**src/rtl/avalon_st_channel_remap_buffer_pkg.sv**
```systemverilog
// Shared types for the Avalon-ST channel remap adapter.
// Packet FSM states used by the adapter front end.
package avalon_st_channel_remap_buffer_pkg;

   typedef enum logic [1:0] {
      ST_IDLE = 2'd0,
      ST_PASS = 2'd1,
      ST_DROP = 2'd2
   } remap_state_e;

endpackage

```
**src/rtl/avalon_st_skid_buffer.sv**
```systemverilog
// Two-entry skid buffer with a registered ready.
// Breaks both the valid and the ready timing paths.
module avalon_st_skid_buffer #(
   parameter int WIDTH = 8
) (
   input  logic             clk,
   input  logic             reset_n,
   input  logic             in_valid,
   output logic             in_ready,
   input  logic [WIDTH-1:0] in_data,
   output logic             out_valid,
   input  logic             out_ready,
   output logic [WIDTH-1:0] out_data
);

   logic [WIDTH-1:0] mem_q [2];
   logic             wr_ptr_q;
   logic             rd_ptr_q;
   logic [1:0]       count_q;
   logic [1:0]       count_d;
   logic             ready_q;
   logic             push;
   logic             pop;

   assign push      = in_valid & ready_q;
   assign pop       = out_valid & out_ready;
   assign out_valid = (count_q != 2'd0);
   assign out_data  = mem_q[rd_ptr_q];
   assign in_ready  = ready_q;

   always_comb begin
      count_d = count_q;
      unique case ({push, pop})
         2'b10:   count_d = count_q + 2'd1;
         2'b01:   count_d = count_q - 2'd1;
         default: count_d = count_q;
      endcase
   end

   // ready looks at the post-edge occupancy so a full buffer never overflows
   always_ff @(posedge clk or negedge reset_n) begin
      if (!reset_n) begin
         mem_q[0] <= '0;
         mem_q[1] <= '0;
         wr_ptr_q <= 1'b0;
         rd_ptr_q <= 1'b0;
         count_q  <= 2'd0;
         ready_q  <= 1'b0;
      end else begin
         if (push) begin
            mem_q[wr_ptr_q] <= in_data;
            wr_ptr_q        <= ~wr_ptr_q;
         end
         if (pop) rd_ptr_q <= ~rd_ptr_q;
         count_q <= count_d;
         ready_q <= (count_d != 2'd2);
      end
   end

endmodule

```
**src/rtl/avalon_st_channel_remap_buffer.sv**
```systemverilog
// Avalon-ST channel remap: offsets the packet channel, drops illegal
// and orphan packets, and registers the result through a skid buffer.
module avalon_st_channel_remap_buffer
   import avalon_st_channel_remap_buffer_pkg::*;
#(
   parameter int DATA_W     = 32,
   parameter int ERR_W      = 6,
   parameter int IN_CH_W    = 1,
   parameter int OUT_CH_W   = 2,
   parameter int CH_OFFSET  = 0,
   parameter int MAX_OUT_CH = 3,
   parameter int CNT_W      = 16
) (
   input  logic                clk,
   input  logic                reset_n,
   output logic                in_ready,
   input  logic                in_valid,
   input  logic [DATA_W-1:0]   in_data,
   input  logic [IN_CH_W-1:0]  in_channel,
   input  logic [ERR_W-1:0]    in_error,
   input  logic                in_startofpacket,
   input  logic                in_endofpacket,
   input  logic                out_ready,
   output logic                out_valid,
   output logic [DATA_W-1:0]   out_data,
   output logic [OUT_CH_W-1:0] out_channel,
   output logic [ERR_W-1:0]    out_error,
   output logic                out_startofpacket,
   output logic                out_endofpacket,
   output logic [CNT_W-1:0]    drop_count
);

   localparam int SUM_W = OUT_CH_W + 1;
   localparam int BUF_W = DATA_W + ERR_W + OUT_CH_W + 2;

   remap_state_e state_q;
   remap_state_e state_d;

   logic                buf_ready;
   logic                hold_q;
   logic [DATA_W-1:0]   hold_data_q;
   logic [ERR_W-1:0]    hold_err_q;
   logic [IN_CH_W-1:0]  hold_ch_q;
   logic                hold_eop_q;
   logic [OUT_CH_W-1:0] ch_q;

   logic                eff_valid;
   logic [DATA_W-1:0]   eff_data;
   logic [ERR_W-1:0]    eff_err;
   logic [IN_CH_W-1:0]  eff_ch;
   logic                eff_sop;
   logic                eff_eop;
   logic                fire;
   logic [SUM_W-1:0]    sum;
   logic                legal;

   logic                push;
   logic                drop_inc;
   logic                latch_ch;
   logic                set_hold;
   logic [ERR_W-1:0]    o_err;
   logic [OUT_CH_W-1:0] o_ch;
   logic                o_sop;
   logic                o_eop;

   // a held beat (SOP that closed an open packet) replays ahead of new input
   assign eff_valid = hold_q | in_valid;
   assign eff_data  = hold_q ? hold_data_q : in_data;
   assign eff_err   = hold_q ? hold_err_q : in_error;
   assign eff_ch    = hold_q ? hold_ch_q : in_channel;
   assign eff_sop   = hold_q | in_startofpacket;
   assign eff_eop   = hold_q ? hold_eop_q : in_endofpacket;
   assign fire      = eff_valid & buf_ready;
   assign in_ready  = buf_ready & ~hold_q;

   assign sum   = {{(SUM_W-IN_CH_W){1'b0}}, eff_ch} + SUM_W'(CH_OFFSET);
   assign legal = (sum <= SUM_W'(MAX_OUT_CH));

   always_ff @(posedge clk or negedge reset_n) begin
      if (!reset_n) state_q <= ST_IDLE;
      else          state_q <= state_d;
   end

   always_comb begin
      state_d = state_q;
      if (fire) begin
         unique case (state_q)
            ST_PASS: begin
               if (eff_sop || eff_eop) state_d = ST_IDLE;
            end
            default: begin
               if (eff_eop)                state_d = ST_IDLE;
               else if (eff_sop && legal) state_d = ST_PASS;
               else                        state_d = ST_DROP;
            end
         endcase
      end
   end

   always_comb begin
      push     = 1'b0;
      drop_inc = 1'b0;
      latch_ch = 1'b0;
      set_hold = 1'b0;
      o_err    = eff_err;
      o_ch     = ch_q;
      o_sop    = eff_sop;
      o_eop    = eff_eop;
      if (fire) begin
         unique case (state_q)
            ST_PASS: begin
               push = 1'b1;
               if (eff_sop) begin
                  set_hold = 1'b1;
                  o_sop    = 1'b0;
                  o_eop    = 1'b1;
                  o_err[0] = 1'b1;
               end
            end
            default: begin
               if (eff_sop && legal) begin
                  push     = 1'b1;
                  latch_ch = 1'b1;
                  o_ch     = sum[OUT_CH_W-1:0];
               end else if (eff_sop || state_q == ST_IDLE) begin
                  drop_inc = 1'b1;
               end
            end
         endcase
      end
   end

   always_ff @(posedge clk or negedge reset_n) begin
      if (!reset_n) begin
         hold_q      <= 1'b0;
         hold_data_q <= '0;
         hold_err_q  <= '0;
         hold_ch_q   <= '0;
         hold_eop_q  <= 1'b0;
         ch_q        <= '0;
         drop_count  <= '0;
      end else begin
         if (set_hold) begin
            hold_q      <= 1'b1;
            hold_data_q <= in_data;
            hold_err_q  <= in_error;
            hold_ch_q   <= in_channel;
            hold_eop_q  <= in_endofpacket;
         end else if (fire) begin
            hold_q <= 1'b0;
         end
         if (latch_ch) ch_q <= sum[OUT_CH_W-1:0];
         if (drop_inc && drop_count != {CNT_W{1'b1}})
            drop_count <= drop_count + CNT_W'(1);
      end
   end

   avalon_st_skid_buffer #(
      .WIDTH(BUF_W)
   ) u_skid (
      .clk      (clk),
      .reset_n  (reset_n),
      .in_valid (push),
      .in_ready (buf_ready),
      .in_data  ({eff_data, o_err, o_ch, o_sop, o_eop}),
      .out_valid(out_valid),
      .out_ready(out_ready),
      .out_data ({out_data, out_error, out_channel,
                  out_startofpacket, out_endofpacket})
   );

endmodule
```
**config.mk**
```make
export PLATFORM = ihp-sg13g2
export DESIGN_NAME = avalon_st_channel_remap_buffer
export DESIGN_NICKNAME = d
export VERILOG_FILES = /design/src/rtl/avalon_st_channel_remap_buffer_pkg.sv /design/src/rtl/avalon_st_skid_buffer.sv /design/src/rtl/avalon_st_channel_remap_buffer.sv
export SDC_FILE = /design/constraint.sdc
export NUM_CORES = 1
export LEC_CHECK = 0
export CORE_MARGIN = 20
export CORE_UTILIZATION = 26
export DETAILED_ROUTE_END_ITERATION = 10
export DONT_BUFFER_PORTS = 1
export MAX_ROUTING_LAYER = Metal4
export PLACE_DENSITY = 0.53
export SYNTH_ARGS = -nofsm -noshare
export SYNTH_HDL_FRONTEND = slang
export SYNTH_SLANG_ARGS = --single-unit
export TNS_END_PERCENT = 30
```
**constraint.sdc**
```tcl
create_clock -name clk -period 1.15 [get_ports clk]
set_input_delay 0.0575 -clock clk [delete_from_list [all_inputs] [get_ports clk]]
set_output_delay 0.0575 -clock clk [all_outputs]
set_load 0.1 [all_outputs]
```
==> results by group, run 1 <==
Setup path
  – Classification of the worst setup path: register to output port
  – Depth of the worst register-to-register path: 5
  – Startpoint of the lowest-slack register-to-register path: drop_count[10]
  – End of the worst register-to-register path: drop_count[4]
  – CP Capture Type: output port
  – Data arrival time at the worst-slack endpoint: between 1000 and 1500 ps
  – Launching instance or port of the critical path: u_skid.rd_ptr_q
  – Critical Path Source Type: register
  – Critical path peak fanout: 6
  – Setup slack on the worst flop-to-flop path: roughly 40 ps
  – Data required time at the worst endpoint: between 1000 and 1500 ps

Global routing
  – Wire length of the first global-routing pass: about 38000 µm
  – GRT Util Overall: under 10%
  – GRT overflow: 0
  – Largest net degree at the start of global routing: ~150
  – Antenna violations before repair: 0
  – Vias in the first global route: ~5.1k

Placed design
  – Global placement routability congestion: 0.631
  – Number of placed instances, taps included: between 500 and 600
  – Post-DP Area: about 14000 µm²
  – Half-perimeter wire length after placement: around 17000 µm
  – IO buf count: 0
  – Post-Place Worst Slack: -37.0 ps

Drt
  – Total wire length after detailed routing: about 25000 µm
  – Post-DR vias/cell: between 6 and 7
  – Wirelength per Cell: ~36 µm
  – Detailed Routing Iterations Pass 1: 4
  – Vias: between 4k and 5k
  – Starting DRT DRC Count: around 130
  – Number of DRC violations after detailed routing: 0
  – Number of nets with antenna violations after routing: 0

CTS
  – H-tree lvl count: 5
  – Clock transition at the registers of the reported paths: 30 ps
  – Worst skew pair latency: about 370 ps
  – Root buffer selected by CTS: sg13g2_buf_8
  – Maximum clock path buffer count: 3
  – TritonCTS buffer count: between 40 and 50
  – Clock sink total: around 150
  – CTS tree: done

STA
  – Number of max-fanout violations in the final report: 4
  – Relative max-transition margin: 80.3%
  – Worst slack on hold paths: -63.8 ps
  – Transition time at the pin with the least slew margin: about 500 ps
  – Unrepaired setup endpoints after global routing: yes
  – FMAX: 871 MHz
  – Hold Violations, Final: 40
  – Share of the cycle needed by the critical path after routing: 99.9%
  – Final period demand of the worst path: approximately 1100 ps
  – Maximum clock skew at final layout: 13.8 ps
  – Final Slew Violations: 0
  – Worst path setup slack after routing: around 1.2 ps
  – Final setup violating endpoints: 0

Worst hold path
  – Min-Delay Path Class: primary input to async pin

Layout
  – Share of final-layout standard cells stronger than drive strength 1: about a quarter
  – Non-filler instance count after layout: a little under 700
  – Number of fillers in the final layout: approximately 2.8k
  – Final instance area: ~17000 µm²
  – Area growth from synthesis to layout: 35.0%
  – Final core occ: 36.0%
  – Count of antenna diodes in the layout: 0
  – Final net count: roughly 720

Synthesis
  – Distinct cell type count after synthesis: 27
  – Syn nets: between 500 and 600
  – Number of cells produced by synthesis: roughly 490
  – Portion of the post-synthesis area used by sequential elements: between 50 and 60%
  – Number of warnings issued by yosys: 1
  – Avg Synthesized Cell Area: 24.8 µm²
  – Post-synthesis register bit count: about 150
  – Cell area after technology mapping: ~12000 µm²

Floorplanning
  – Die Outline Area: 66100 µm²
  – Core Footprint: between 40000 and 50000 µm²
  – Die Y: approximately 260 µm
  – Die outline width: about 260 µm
  – Inserted tap cell count: 0
  – Effective utilization at floorplan: about a quarter
  – Row Count: 56
  – Count of pins on the block boundary: between 100 and 150

Flow run
  – Number of maximum-capacitance constraint violations: 0

Pwr
  – Worst ir drop on vdd: approximately 12000 µV
  – Cell leakage power: 2000 nW
  – PD cells: approximately 1700 nW/µm²

Status
  – Violated checks: hold timing, fanout limit
  – Result of the run: finished with violations
[synthesized netlist by cell type]
| master | count | area share, % |
|---|---|---|
| sg13g2_dfrbpq_1 | 147 | 59 |
| sg13g2_o21ai_1 | 10 | 0.74 |
| sg13g2_nand2b_1 | 10 | 0.74 |
| sg13g2_a21o_1 | 2 | 0.21 |
| sg13g2_nor4_1 | 1 | 0.089 |
| sg13g2_nand3_1 | 8 | 0.59 |
| sg13g2_nand3b_1 | 1 | 0.10 |
| sg13g2_mux2_1 | 206 | 30 |
| sg13g2_xnor2_1 | 9 | 1.1 |
| sg13g2_tielo | 1 | 0.059 |
| sg13g2_nand4_1 | 10 | 0.89 |
| sg13g2_nor2b_1 | 7 | 0.52 |
| sg13g2_or2_1 | 4 | 0.30 |
| sg13g2_a221oi_1 | 1 | 0.12 |
| sg13g2_and3_1 | 2 | 0.21 |
| sg13g2_buf_4 | 1 | 0.12 |
| sg13g2_buf_2 | 17 | 1.3 |
| sg13g2_xor2_1 | 1 | 0.12 |
| sg13g2_nor3_1 | 5 | 0.37 |
| sg13g2_nor4_2 | 1 | 0.18 |
| sg13g2_nor2_1 | 11 | 0.65 |
| sg13g2_and2_1 | 4 | 0.30 |
| sg13g2_inv_1 | 4 | 0.18 |
| sg13g2_or3_1 | 1 | 0.10 |
| sg13g2_buf_1 | 13 | 0.77 |
| sg13g2_a21oi_1 | 7 | 0.52 |
| sg13g2_nand2_1 | 10 | 0.59 |
[logic make-up after synthesis]
family                    synth area share (%)
AOI/OAI and AO/OA                         1.58
muxes                                     30.5
buffers and inverters                     2.32
DFF                                       58.7
and+or+nand+nor                           5.62
other                                   0.0592
xor gates and xnor gates                  1.18
[state kept, by name, summed over array words and instances, names as in the netlist]
signal,flops
u_skid.wr_ptr_q,1
drop_count,16
hold_ch_q,1
ch_q,1
hold_eop_q,1
hold_data_q,32
u_skid.count_q,2
u_skid.in_ready,1
u_skid.rd_ptr_q,1
hold_err_q,6
u_skid.mem_q,82
state_q,2
hold_q,1
[power breakdown]
group | switching (mW) | internal, mW | total [mW]
Sequential | 0.805 | 10.2 | 11.0
Combinational | 6.36 | 5.27 | 11.6
Clock | 1.87 | 4.17 | 6.04
Total | 9.04 | 19.6 | 28.6
[per-stage QoR]
| stage | setup TNS, ps | power (mW) |
|---|---|---|
| 6_report | 0 | 28.6 |
| 5_1_grt | -1260 | 29.7 |
| 4_1_cts | -257 | 28.5 |
| 3_5_place_dp | -154 | 22.0 |
| 3_3_place_gp | 0 | 21.8 |
| 2_1_floorplan | -718 | 18.3 |
[critical path, cell delays in order (launching register included)]
cell and delay [ps]:
sg13g2_dfrbpq_2 220, sg13g2_buf_16 100, sg13g2_buf_8 80, sg13g2_mux2_1 200, sg13g2_buf_8 130
[how the worst max path moves through the flow]
stage / cells after the start / endpoint / slack, ps
after detailed placement: 5 / drop_count[8] / -40
after global placement: 4 / u_skid.mem_q[16] / 20
after CTS: 4 / out_data[8] / -30
after floorplan: 4 / drop_count[6] / -120
final: 4 / out_data[24] / 1
after global routing: 5 / out_startofpacket / -50
[cells in the final DEF (no fill, tap or decap), types with 2 or more instances in the layout]
cell type	Yosys	final
sg13g2_mux2_1	206	205
sg13g2_dfrbpq_1	147	129
sg13g2_buf_8	0	90
sg13g2_dlygate4sd3_1	0	43
sg13g2_buf_1	13	36
sg13g2_buf_16	0	23
sg13g2_dfrbpq_2	0	18
sg13g2_inv_1	4	17
sg13g2_buf_4	1	13
sg13g2_nand2_1	10	10
sg13g2_o21ai_1	10	10
sg13g2_nand2b_1	10	10
sg13g2_nor2_1	11	10
sg13g2_nand4_1	10	10
sg13g2_xnor2_1	9	9
sg13g2_buf_2	17	9
sg13g2_nand3_1	8	8
sg13g2_a21oi_1	7	6
sg13g2_nor2b_1	7	6
sg13g2_or2_1	4	4
sg13g2_nor3_1	5	4
sg13g2_and2_1	4	4
sg13g2_a21o_1	2	2
sg13g2_nor4_2	1	2
[area by class of cell]
type | count | area [µm²] | area share, %
sequential | 147 | 7230 | 43.7
multi-input combinational | 311 | 4800 | 29.0
timing repair buffer | 165 | 2900 | 17.5
clock buffer | 50 | 1510 | 9.13
clock inverter | 13 | 70.8 | 0.428
inverter | 4 | 21.8 | 0.132
tie | 1 | 7.26 | 0.0439
[per-layer routing]
layer,part of all wire (%),vias to the layer above,wire length [µm],global-route usage (%)
Metal5,0,-,0,-
Metal4,0.42,0,106,0
Metal3,48,25,11900,8.59
Metal2,52,2091,13000,11.9
Metal1,-,2278,-,-
[what timing repair did]
action                                 in CTS  in global routing
setup buffers                               0                  2
resized for setup                          28                 22
endpoints found under the hold margin     199                 65
setup endpoints to repair                  51                 83
pin swaps                                   0                  2
hold buffers                               44                  3
Power figures use the tool's default switching activity.
==> run 2, diff against run 1 <==
Settings changed: CORE_UTILIZATION 26 to 55, PLACE_DENSITY 0.53 to 0.88.
==> results by group, run 2 (synthesized netlist as in run 1, its figures left out) <==
Status
  – Result of the run: finished with violations
  – Violated checks: hold timing, fanout limit, setup timing

STA
  – Share of the cycle needed by the critical path after routing: 106% (+6.0 points)
  – Worst path setup slack after routing: -68.2 ps (-69.4 ps)
  – Relative max-transition margin: 80.7% (+0.46 points)
  – Final setup violating endpoints: 8 (+8)
  – FMAX: 821 MHz (-5.7%)
  – Worst slack on hold paths: -198 ps (-134 ps)
  – Unrepaired setup endpoints after global routing: yes
  – Maximum clock skew at final layout: 18.7 ps (+4.84 ps)
  – Final period demand of the worst path: 1220 ps (+69.4 ps)
  – Transition time at the pin with the least slew margin: 483 ps (-11.5 ps)
  – Number of max-fanout violations in the final report: 1 (-3)
  – Hold Violations, Final: 147 (+270%)
  – Final Slew Violations: 0 (unchanged)

Setup path
  – Setup slack on the worst flop-to-flop path: -70 ps (-110 ps)
  – Data required time at the worst endpoint: 1400 ps (+310 ps)
  – Critical path peak fanout: 5 (-1)
  – End of the worst register-to-register path: drop_count[13]
  – CP Capture Type: register
  – Classification of the worst setup path: register to register
  – Critical Path Source Type: register
  – Data arrival time at the worst-slack endpoint: 1470 ps (+380 ps)
  – Depth of the worst register-to-register path: 7 (+2)
  – Startpoint of the lowest-slack register-to-register path: drop_count[0]

Flow run
  – Number of maximum-capacitance constraint violations: 0 (unchanged)

Floorplanning
  – Inserted tap cell count: 0 (unchanged)
  – Core Footprint: 21400 µm² (-53%)
  – Count of pins on the block boundary: 105 (unchanged)
  – Die Outline Area: 35800 µm² (-46%)
  – Effective utilization at floorplan: 57.4% (+31 points)
  – Die Y: 189 µm (-26%)
  – Row Count: 38 (-32%)
  – Die outline width: 189 µm (-26%)

Placed design
  – Post-Place Worst Slack: -0.639 ps (+36.4 ps)
  – Half-perimeter wire length after placement: 15100 µm (-13%)
  – IO buf count: 0 (unchanged)
  – Post-DP Area: 13800 µm² (+0.45%)
  – Global placement routability congestion: 0.644 (+2.0%)

Global routing
  – GRT Util Overall: 12.7% (+5.7 points)
  – GRT overflow: 0 (unchanged)
  – Metal2 Track Usage GR: 24.6% (+13 points)
  – Vias in the first global route: 4945 (-2.1%)
  – Largest net degree at the start of global routing: 148 (unchanged)
  – Wire length of the first global-routing pass: 37400 µm (-1.1%)
  – Busiest metal layer after global routing: Metal2
  – Grt Metal4 use: 0% (unchanged)
  – Metal3 track demand over resource in global routing: 13.3% (+4.7 points)
  – Antenna violations before repair: 0 (unchanged)

CTS
  – H-tree lvl count: 5 (unchanged)
  – Maximum clock path buffer count: 3 (unchanged)
  – Worst skew pair latency: 380 ps (about the same)
  – Post-CTS Hold Buffers: 43 (-2.3%)
  – Clock transition at the registers of the reported paths: 30 ps (about the same)
  – Root buffer selected by CTS: sg13g2_buf_8
  – TritonCTS buffer count: 49 (unchanged)
  – Clock sink total: 147 (unchanged)
  – CTS tree: done

Layout
  – Final instance area: 16500 µm² (-0.36%)
  – Commonest non-fill, non-tap cell in the layout: sg13g2_mux2_1
  – Regs by FF count: u_skid.mem_q: 82 flops, hold_data_q: 32 flops, drop_count: 16 flops
  – Final net count: 729 (+0.69%)
  – Largest register FFs: 82 (unchanged)
  – Area growth from synthesis to layout: 34.5%
  – Count of antenna diodes in the layout: 0 (unchanged)
  – Commonest cells after routing, fill and taps aside: sg13g2_mux2_1 (204), sg13g2_dfrbpq_1 (126), sg13g2_buf_8 (94)
  – Share of final-layout standard cells stronger than drive strength 1: 24.4% (+1.1 points)
  – Final core occ: 77.1% (+41 points)
  – Largest register by flop count: u_skid.mem_q
  – Number of fillers in the final layout: 667 (-76%)

Drt
  – Post-DR vias/cell: 6.74 (+6.1%)
  – Number of nets with antenna violations after routing: 0 (unchanged)
  – Wirelength per Cell: 35.8 µm (-1.1%)
  – Detailed Routing Iterations Pass 1: 4 (unchanged)
  – Starting DRT DRC Count: 297 (+120%)
  – Number of DRC violations after detailed routing: 0 (unchanged)
  – Vias: 4694 (+6.8%)
  – Total wire length after detailed routing: 24900 µm (-0.42%)

Pwr
  – Fraction of power spent switching nets: 31.9% (+0.37 points)
  – PD cells: 1750 nW/µm² (+1.2%)
  – Sw Pwr: 9.22 mW (+2.1%)
  – Worst ir drop on vdd: 22300 µV (+87%)
  – Total power: 28.9 mW (+0.88%)
  – Combinational cell fraction of total power: 40.5% (about the same)
  – Cell leakage power: 508 nW (-75%)
  – Share of power burned in registers: 38.5% (+0.2 points)
  – Clock Power Share: 21.0% (about the same)
  – Int Pwr: 19.7 mW (+0.34%)

Worst hold path
  – Min-Delay Path Class: primary input to async pin
## run 2: worst max path at each step
stage / slack (ps) / startpoint / depth (start not counted) / to
6_report: -70 / drop_count[0] / 7 / drop_count[13]
5_1_grt: -120 / drop_count[0] / 7 / drop_count[13]
4_1_cts: -8 / u_skid.rd_ptr_q / 4 / out_channel[0]
3_5_place_dp: -0.6 / hold_q / 5 / u_skid.mem_q[19]
3_3_place_gp: 50 / state_q[0] / 6 / u_skid.mem_q[52]
2_1_floorplan: -120 / drop_count[1] / 4 / drop_count[6]
## run 2: cell type report
cell class	instances	area, µm²	area share (%)
clock buffers	50	1510	9.17
clock inverters	13	70.8	0.429
inverters	4	21.8	0.132
multi-input cells	311	4820	29.3
flip-flops and latches	147	7240	43.9
tie cells	1	7.26	0.0440
repair buffers	170	2810	17.1
## run 2: per-stage QoR
step	TNS (ps)	cells
6_report	-235	696
5_1_grt	-2050	696
4_1_cts	-26.2	687
3_5_place_dp	-0.639	574
3_3_place_gp	0	574
2_1_floorplan	-718	494
## run 2: power by group through the flow
stage | combinational, mW | sequential (mW) | clock, mW
after floorplan | 7.24 | 11.0 | 0
after global placement | 10.9 | 11.0 | 0
after detailed placement | 11.1 | 11.1 | 0
after CTS | 11.6 | 11.0 | 6.03
after global routing | 12.2 | 11.3 | 6.36
final | 11.7 | 11.1 | 6.06
## run 2: worst max-delay path, cell delays in order, from the launching register on
cell and delay (ps):
sg13g2_dfrbpq_2 220, sg13g2_nand4_1 120, sg13g2_buf_2 130, sg13g2_buf_8 80, sg13g2_nor4_2 210, sg13g2_buf_1 130
sg13g2_nand4_1 110, sg13g2_nor2b_1 100
## run 2: repair_timing
action                                  in CTS  in global routing
gates resized for setup                     15                 26
hold endpoints to repair                   272                 87
pin swaps                                    1                 16
setup buffers                                7                  9
endpoints found under the setup margin     106                136
## run 2: layer usage
layer | vias up | wire, µm
Metal4 | 0 | 750
Metal3 | 126 | 10000
Metal1 | 2281 | -
Metal5 | - | 0
Metal2 | 2287 | 14200
